`config.mk`:
```
export PLATFORM = asap7
export DESIGN_NAME = branch_resolve_unit
export DESIGN_NICKNAME = d
export VERILOG_FILES = /design/src/rtl/branch_pkg.sv /design/src/rtl/branch_compare.sv /design/src/rtl/branch_resolve_unit.sv
export SDC_FILE = /design/constraint.sdc
export NUM_CORES = 1
export LEC_CHECK = 0
export BUFFER_PORTS_ARGS = -buffer_cell BUFx2_ASAP7_75t_R
export CAP_MARGIN = 20
export CORE_AREA = 1 1 23.1 21.1
export CORNER = BC
export DETAILED_ROUTE_END_ITERATION = 7
export DIE_AREA = 0 0 24.1 22.1
export PLACE_DENSITY_LB_ADDON = 0.25
export SYNTH_ARGS = -nofsm -noshare
export SYNTH_HDL_FRONTEND = slang
export SYNTH_HIERARCHICAL = 1
export SYNTH_MINIMUM_KEEP_SIZE = 0
export SYNTH_SLANG_ARGS = --single-unit
export TNS_END_PERCENT = 30
```
`constraint.sdc`:
```
# times in ps, capacitances in fF
create_clock -name clk -period 330 [get_ports clk]
set_input_delay 16.5 -clock clk [delete_from_list [all_inputs] [get_ports clk]]
set_output_delay 16.5 -clock clk [all_outputs]
set_load 1 [all_outputs]
```
`src/rtl/branch_pkg.sv`:
```
// Shared BrOp field positions, conditional funct codes and BHT counter helpers
// for the branch resolve unit.
package branch_pkg;

  localparam int unsigned BROP_JUMP_BIT = 4;
  localparam int unsigned BROP_COND_BIT = 3;

  typedef enum logic [2:0] {
    BR_EQ  = 3'b000,
    BR_NE  = 3'b001,
    BR_LT  = 3'b100,
    BR_GE  = 3'b101,
    BR_LTU = 3'b110,
    BR_GEU = 3'b111
  } br_funct_e;

  typedef logic [1:0] bht_ctr_t;

  localparam bht_ctr_t CTR_RESET = 2'b01;
  localparam bht_ctr_t CTR_MAX   = 2'b11;
  localparam bht_ctr_t CTR_MIN   = 2'b00;

  // Saturating 2-bit counter step; never wraps at either end.
  function automatic bht_ctr_t ctr_update(input bht_ctr_t c, input logic inc);
    if (inc) return (c == CTR_MAX) ? c : c + 2'd1;
    return (c == CTR_MIN) ? c : c - 2'd1;
  endfunction

endpackage

```
`src/rtl/branch_compare.sv`:
```
// Combinational BrOp decoder/comparator: jump, conditional compare, or no branch.
// Unsupported conditional functs resolve not-taken with illegal raised.
module branch_compare
  import branch_pkg::*;
#(
  parameter int unsigned XLEN = 32
) (
  input  logic [XLEN-1:0] a,
  input  logic [XLEN-1:0] b,
  input  logic [4:0]      brop,
  output logic            taken,
  output logic            illegal
);

  always_comb begin
    taken   = 1'b0;
    illegal = 1'b0;
    if (brop[BROP_JUMP_BIT]) begin
      taken = 1'b1;
    end else if (brop[BROP_COND_BIT]) begin
      case (brop[2:0])
        BR_EQ:   taken = (a == b);
        BR_NE:   taken = (a != b);
        BR_LT:   taken = ($signed(a) <  $signed(b));
        BR_GE:   taken = ($signed(a) >= $signed(b));
        BR_LTU:  taken = (a <  b);
        BR_GEU:  taken = (a >= b);
        default: illegal = 1'b1;
      endcase
    end
  end

endmodule

```
`src/rtl/branch_resolve_unit.sv`:
```
// Execute-stage branch resolution with a 2-bit saturating BHT direction predictor.
// Optional performance counters are built only when BRU_PERF_CNT_EN is defined.
module branch_resolve_unit
  import branch_pkg::*;
#(
  parameter int unsigned XLEN        = 32,
  parameter int unsigned BHT_ENTRIES = 64,
  parameter int unsigned CNT_W       = 32
) (
  input  logic             clk,
  input  logic             rst_n,
  input  logic             pred_valid_i,
  input  logic [XLEN-1:0]  pred_pc_i,
  output logic             pred_valid_o,
  output logic             pred_taken_o,
  input  logic             res_valid_i,
  input  logic [XLEN-1:0]  res_pc_i,
  input  logic [XLEN-1:0]  a_i,
  input  logic [XLEN-1:0]  b_i,
  input  logic [4:0]       brop_i,
  input  logic             pred_taken_i,
  input  logic             flush_i,
  output logic             res_valid_o,
  output logic             taken_o,
  output logic             mispredict_o,
  output logic             illegal_o,
  output logic [CNT_W-1:0] branch_cnt_o,
  output logic [CNT_W-1:0] mispredict_cnt_o
);

  localparam int unsigned IDX_W = $clog2(BHT_ENTRIES);

  bht_ctr_t         bht [BHT_ENTRIES];
  logic [IDX_W-1:0] pred_idx;
  logic [IDX_W-1:0] res_idx;
  logic             cmp_taken;
  logic             cmp_illegal;
  logic             is_jump;
  logic             cond_ok;
  logic             accept;
  logic             lookup;
  logic             mispredict;
  logic             unused_pc_bits;

  assign pred_idx       = pred_pc_i[IDX_W+1:2];
  assign res_idx        = res_pc_i[IDX_W+1:2];
  assign unused_pc_bits = ^{pred_pc_i, res_pc_i};

  branch_compare #(.XLEN(XLEN)) u_compare (
    .a       (a_i),
    .b       (b_i),
    .brop    (brop_i),
    .taken   (cmp_taken),
    .illegal (cmp_illegal)
  );

  assign accept     = res_valid_i & ~flush_i;
  assign lookup     = pred_valid_i & ~flush_i;
  assign is_jump    = brop_i[BROP_JUMP_BIT];
  assign cond_ok    = ~is_jump & brop_i[BROP_COND_BIT] & ~cmp_illegal;
  assign mispredict = is_jump ? ~pred_taken_i
                    : cond_ok ? (cmp_taken ^ pred_taken_i) : 1'b0;

  // Prediction holds its last sampled value while no lookup is accepted.
  always_ff @(posedge clk or negedge rst_n) begin
    if (!rst_n) begin
      pred_valid_o <= 1'b0;
      pred_taken_o <= 1'b0;
    end else begin
      pred_valid_o <= lookup;
      if (lookup) pred_taken_o <= bht[pred_idx][1];
    end
  end

  always_ff @(posedge clk or negedge rst_n) begin
    if (!rst_n) begin
      res_valid_o  <= 1'b0;
      taken_o      <= 1'b0;
      mispredict_o <= 1'b0;
      illegal_o    <= 1'b0;
    end else begin
      res_valid_o  <= accept;
      taken_o      <= accept & cmp_taken;
      mispredict_o <= accept & mispredict;
      illegal_o    <= accept & cmp_illegal;
    end
  end

  // Lookup reads the pre-edge array, so a same-index update is not forwarded.
  always_ff @(posedge clk or negedge rst_n) begin
    if (!rst_n) begin
      for (int unsigned i = 0; i < BHT_ENTRIES; i++) bht[i] <= CTR_RESET;
    end else if (accept && cond_ok) begin
      bht[res_idx] <= ctr_update(bht[res_idx], cmp_taken);
    end
  end

`ifdef BRU_PERF_CNT_EN
  logic [CNT_W-1:0] branch_cnt_q;
  logic [CNT_W-1:0] mispredict_cnt_q;

  always_ff @(posedge clk or negedge rst_n) begin
    if (!rst_n) begin
      branch_cnt_q     <= '0;
      mispredict_cnt_q <= '0;
    end else if (accept && cond_ok) begin
      if (branch_cnt_q != '1) branch_cnt_q <= branch_cnt_q + 1'b1;
      if (mispredict && (mispredict_cnt_q != '1))
        mispredict_cnt_q <= mispredict_cnt_q + 1'b1;
    end
  end

  assign branch_cnt_o     = branch_cnt_q;
  assign mispredict_cnt_o = mispredict_cnt_q;
`else
  assign branch_cnt_o     = '0;
  assign mispredict_cnt_o = '0;
`endif

endmodule

```
# [After elaboration in Yosys (flattened, before gate mapping)]
# Cells that the tools add are included.
[classes] magnitude_cmp=7 eq_ne=8 addsub=2 mux=24 n_bitwise=14 reduce_logical=5
[op_table] cell="128-bit bitwise mux" n=1
[op_table] cell="32-bit >= comparator" n=2
[op_table] cell="32-bit less-than comparator" n=2
[op_table] cell="32-bit == test" n=1
[op_table] cell="32-bit inequality test" n=1
[op_table] cell="2-bit binary-select mux with 6-bit select" n=2
[op_table] cell="2-bit 2-to-1 mux" n=10
[op_table] cell="7-bit >= comparator (second input constant)" n=2
[op_table] cell="6-bit NOT with 7-bit output" n=2
[op_table] cell="2-bit demux with 6-bit select" n=1
[op_table] cell="3-bit == test (second input constant)" n=4
[op_table] cell="1-bit 2-to-1 mux" n=9
[op_table] cell="1-bit AND" n=7
[op_table] cell="7-bit by 1-bit less-than comparator with 1-bit output (second input constant)" n=1
[op_table] cell="1-bit case mux with 6 select lines" n=1
[op_table] cell="6-bit OR reduction" n=1
[op_table] cell="1-bit NOT" n=4
[op_table] cell="3-bit by 1-bit == test with 1-bit output (second input constant)" n=1
[op_table] cell="3-bit logical NOT" n=1
[op_table] cell="2-bit by 1-bit adder with 2-bit output (second input constant)" n=1
[op_table] cell="2-bit == test (second input constant)" n=1
[op_table] cell="1-bit logical AND" n=2
[op_table] cell="2-bit logical NOT" n=1
[op_table] cell="2-bit by 1-bit subtractor with 2-bit output (second input constant)" n=1
[op_table] cell="1-bit bitwise XOR" n=1
[totals] regBits=134 input_bits=139

# [Logic depth before layout (Yosys ltp)]
[depth] ltp_word=12 depth_mapped=13 depth_no_buf=13

# [Hierarchy]
# Netlist, hierarchy kept.
[modules_own_cells] module="branch_resolve_unit" cells_per_inst=1025 seq_area_each_um2=50.797 n_inst=1 area_each_um2=130.710
[modules_own_cells] module="branch_compare" cells_per_inst=200 seq_area_each_um2=0.000 n_inst=1 area_each_um2=21.608

# [Worst setup path before layout]
# Ideal clock, no wire load.
[synth_timing] kind="in2reg" from="input port b_i[17]" to="register mispredict_o" required_time_ps=315.4 arrival_time_ps=264.6 path_slack_ps=50.8 setup_ps=14.6 cell_stages=13 n_path_buf=0 cell_sequence="XNOR2x1 OA211x2 OA211x2 AND3x2 OA211x2 OR4x1 XNOR2x1 AO221x2 INVx1 AND3x1 AO21x1 AO32x1 AND2x2"
[synth_via] elab_chain_len=8
[synth_lines] element="start: declaration" line_no="branch_resolve_unit.sv:19" text="input logic [XLEN-1:0] b_i,"
[synth_lines] element="32-bit >= comparator, or another cell as far along" line_no="branch_compare.sv:27" text="BR_GEU: taken = (a >= b);"
[synth_lines] element="1-bit case mux with 6 select lines (*)" line_no="branch_compare.sv:21" text="case (brop[2:0])"
[synth_lines] element="1-bit 2-to-1 mux (*)" line_no="branch_compare.sv:20" text="end else if (brop[BROP_COND_BIT]) begin"
[synth_lines] element="1-bit 2-to-1 mux (*)" line_no="branch_compare.sv:18" text="if (brop[BROP_JUMP_BIT]) begin"
[synth_lines] element="net cmp_taken" line_no="branch_resolve_unit.sv:36" text="logic cmp_taken;"
[synth_lines] element="1-bit bitwise XOR (*)" line_no="branch_resolve_unit.sv:62" text=": cond_ok ? (cmp_taken ^ pred_taken_i) : 1'b0;"
[synth_lines] element="1-bit 2-to-1 mux (*)" line_no="branch_resolve_unit.sv:62"
[synth_lines] element="1-bit 2-to-1 mux (*)" line_no="branch_resolve_unit.sv:61" text="assign mispredict = is_jump ? ~pred_taken_i"
[synth_lines] element="1-bit AND (*)" line_no="branch_resolve_unit.sv:84" text="mispredict_o <= accept & mispredict;"
[synth_lines] element="end signal: assignment" line_no="branch_resolve_unit.sv:84"
[synth_lines] element="end: declaration" line_no="branch_resolve_unit.sv:25" text="output logic mispredict_o,"
# Mark *: on every way through the listed nets, which the timed path passes. The rest lies on a longest branch.
# A chain may end at the register's enable or synchronous reset.

# [Worst setup path in the final report]
[layout_timing] from="input port a_i[17]" to="register mispredict_o"
[layout_via] elab_chain_len=8
[layout_lines] element="start: declaration" line_no="branch_resolve_unit.sv:18" text="input logic [XLEN-1:0] a_i,"
[layout_lines] element="32-bit >= comparator, or another cell as far along" line_no="branch_compare.sv:27"
[layout_lines] element="1-bit case mux with 6 select lines (*)" line_no="branch_compare.sv:21"
[layout_lines] element="1-bit 2-to-1 mux (*)" line_no="branch_compare.sv:20"
[layout_lines] element="1-bit 2-to-1 mux (*)" line_no="branch_compare.sv:18"
[layout_lines] element="net cmp_taken" line_no="branch_resolve_unit.sv:36"
[layout_lines] element="1-bit bitwise XOR (*)" line_no="branch_resolve_unit.sv:62"
[layout_lines] element="1-bit 2-to-1 mux (*)" line_no="branch_resolve_unit.sv:62"
[layout_lines] element="1-bit 2-to-1 mux (*)" line_no="branch_resolve_unit.sv:61"
[layout_lines] element="1-bit AND (*)" line_no="branch_resolve_unit.sv:84"
# Marked as above.

==> impl_metrics.env <==
export IMPL_m3_length_um=1940
export IMPL_track_usage_pct=9.10
export IMPL_grt_pass1_wl_um=6050
export IMPL_ant_nets=0
export IMPL_synth_top_cell_area_share_pct=33.3
export IMPL_drt_iter0_markers=238
export IMPL_syn_avg_cell_area_sq_um=0.124
export IMPL_cellLeakagePower_nw=104
export IMPL_max_slew_worst_pin_slew_ps=123
export IMPL_vias_per_cell=7.51
export IMPL_start_util_pct=34.6
export IMPL_antenna_cells=0
export IMPL_row_count=74
export IMPL_power_density_mw_per_mm2=10900
export IMPL_synth_largest_area_cell="DFFASRHQNx1"
export IMPL_outcome="complete, no violations"
export IMPL_rrSetupSlack_ps=54
export IMPL_ys_top_cells_by_area="DFFASRHQNx1 33%, AO21x1 8.3%, NAND2x1 6.0%, BUFx2 5.4%, OA21x2 5.2%"
export IMPL_finalCriticalPeriod_ps=283
export IMPL_clkSinkCount=134
export IMPL_drive_above_1_share_pct=33.0
export IMPL_synth_most_common_cell="AO21x1"
export IMPL_place_gp_congestion=0.574
export IMPL_worstPathRequired_ps=370
export IMPL_hpwl_um=2930
export IMPL_hold_class="primary input to flip-flop"
export IMPL_yosys_most_used_dff="DFFASRHQNx1"
export IMPL_netlist_area_sq_um=152
export IMPL_crit_fanout=5
export IMPL_netlist_instances=1225
export IMPL_clk_pin_slew_ps=12
export IMPL_dr_pass1_iters=4
export IMPL_rr_endpoint="bht[77]"
export IMPL_wl_um=4060
export IMPL_critPathLaunchType="primary input"
export IMPL_setup_tns_ps=0
export IMPL_synth_distinct_cells=47
export IMPL_htree_levels=4
export IMPL_crit_arrival_ps=323
export IMPL_grt_max_degree=44
export IMPL_ir_worst_vdd_uv=8240
export IMPL_cts_root_buffer="BUFx8"
export IMPL_clock_latency_ps=61
export IMPL_crit_end="mispredict_o"
export IMPL_reg2regPathDepth=9
export IMPL_drc_errors=0
export IMPL_multi_input_area_sq_um=85.8
export IMPL_setup_viol=0
export IMPL_slew_violations=0
export IMPL_cts_tree="built"
export IMPL_yosysWarnings=33
export IMPL_dieHeight_um=22.1
export IMPL_ctsLongestPathBuffers=2
export IMPL_fillCellCount=2244
export IMPL_m2Wirelength_um=1570
export IMPL_r2r_start="bht[48]"
export IMPL_overflow=0
export IMPL_rsz0062_at_grt="no"
export IMPL_relSlewSlack_pct=61.7
export IMPL_final_core_util_pct=39.6
export IMPL_ios=209
export IMPL_die_w_um=24.1
export IMPL_nets=1601
export IMPL_hold_viol_final=0
export IMPL_core_sq_um=440
export IMPL_dr_wl_m4_um=380
export IMPL_skew_ps=5.92
export IMPL_die_area_sq_um=533
export IMPL_vias=12195
export IMPL_ys_ff_latch=134
export IMPL_maxCapViolCount=0
export IMPL_cts_buffers=17
export IMPL_crit_path_start="a_i[17]"
export IMPL_timing_fmax_mhz=3540
export IMPL_wl_per_cell_um=2.50
export IMPL_portBuffers=92
export IMPL_end_kind="flip-flop"
export IMPL_grt_pass1_vias=10825
export IMPL_worst_setup_path_type="primary input to flip-flop"
export IMPL_final_period_utilization_pct=85.6
export IMPL_p_total_w=0.00190
export IMPL_ys_seq_area_share_pct=33.3
export IMPL_syn2layout_area_growth_pct=14.6
export IMPL_yosys_top_cells_count="144 x AO21x1, 134 x DFFASRHQNx1, 112 x BUFx2"
export IMPL_dr_max_layer_used="M5"
export IMPL_async_flop_share_pct=100
export IMPL_regArea_sq_um=50.8
## metrics by stage
step	setup WS [ps]	hold WS (ps)	area, sq um	std cells
floorplan	50.8	-9.29	161	1421
global placement	14.3	29.2	165	1569
detailed placement	12.2	29.6	165	1569
CTS	51.3	2.97	175	1623
global route	43.8	2.88	175	1623
finish	47.4	3.08	175	1623
## power breakdown
part / leakage [nW] / switching (W) / internal (W) / total [W]
Sequential: 16.6 / 0.0000219 / 0.000536 / 0.000558
Clock: 7.33 / 0.000297 / 0.000621 / 0.000918
Combinational: 80.4 / 0.000236 / 0.000193 / 0.000429
Total: 104 / 0.000556 / 0.00135 / 0.00190
## routing by layer
layer	track usage, %	vias up
M5	2.74	0
M6	0	0
M7	0	-
M4	1.84	168
M3	18.0	811
M2	21.9	6805
M1	-	4411
## worst max-delay path, cell delays in order
cell and delay (ps):
BUFx2 17, XNOR2x1 17, OA211x2 28, OA211x2 31, AND3x2 16, OA211x2 27
OR4x1 29, XNOR2x1 16, AO221x2 32, INVx1 8, AND3x1 18, AO21x1 11
AO32x1 17, BUFx2 13, AND2x2 13, BUFx2 12
## cells by family after synthesis
family	Yosys count	synth area share, %
flip-flops	134	33.3
AO/OA/AOI/OAI	341	24.4
other	2	0.0574
adder cells (fa/ha/maj)	13	1.13
AND/OR/NAND/NOR	466	27.4
XOR/XNOR	33	3.50
buffers and inverters	236	10.3
## what timing repair did
action | CTS | global route
setup buffers | 0 | 0
setup endpoints to repair | 0 | 0
hold buffers | 22 | 0
resized for setup | 0 | 0
endpoints found under the hold margin | 38 | 0
## how the worst min path moves through the flow
stage	from	cells after the start	end
floorplan	rst_n	0	bht[0]
global placement	res_valid_i	2	illegal_o
detailed placement	res_valid_i	2	taken_o
CTS	pred_pc_i[6]	4	pred_taken_o
global route	pred_pc_i[6]	4	pred_taken_o
finish	pred_pc_i[6]	4	pred_taken_o
## layout by cell type, fill, tap and decap left out, types with 65 or more instances in the layout
master,n
AND2x2,77
AO21x1,144
BUFx2,116
DFFASRHQNx1,134
INVx1,99
NAND2x1,105
NOR2x1,88
OA21x2,78
OR3x1,65
TIEHIx1,134
## flip-flops by register name (all words and copies together), names as in the netlist
| signal | cells |
|---|---|
| taken_o | 1 |
| bht | 128 |
| pred_valid_o | 1 |
| mispredict_o | 1 |
| res_valid_o | 1 |
| pred_taken_o | 1 |
| illegal_o | 1 |
## cell type report
class	count	share of cell area (%)
multi-input cells	853	49.2
flip-flops and latches	134	29.1
repair buffers	158	7.44
tie cells	198	4.96
clock buffers	28	4.14
inverters	100	2.51
well taps	148	2.47
clock inverters	4	0.184
Power figures use the tool's default switching activity.
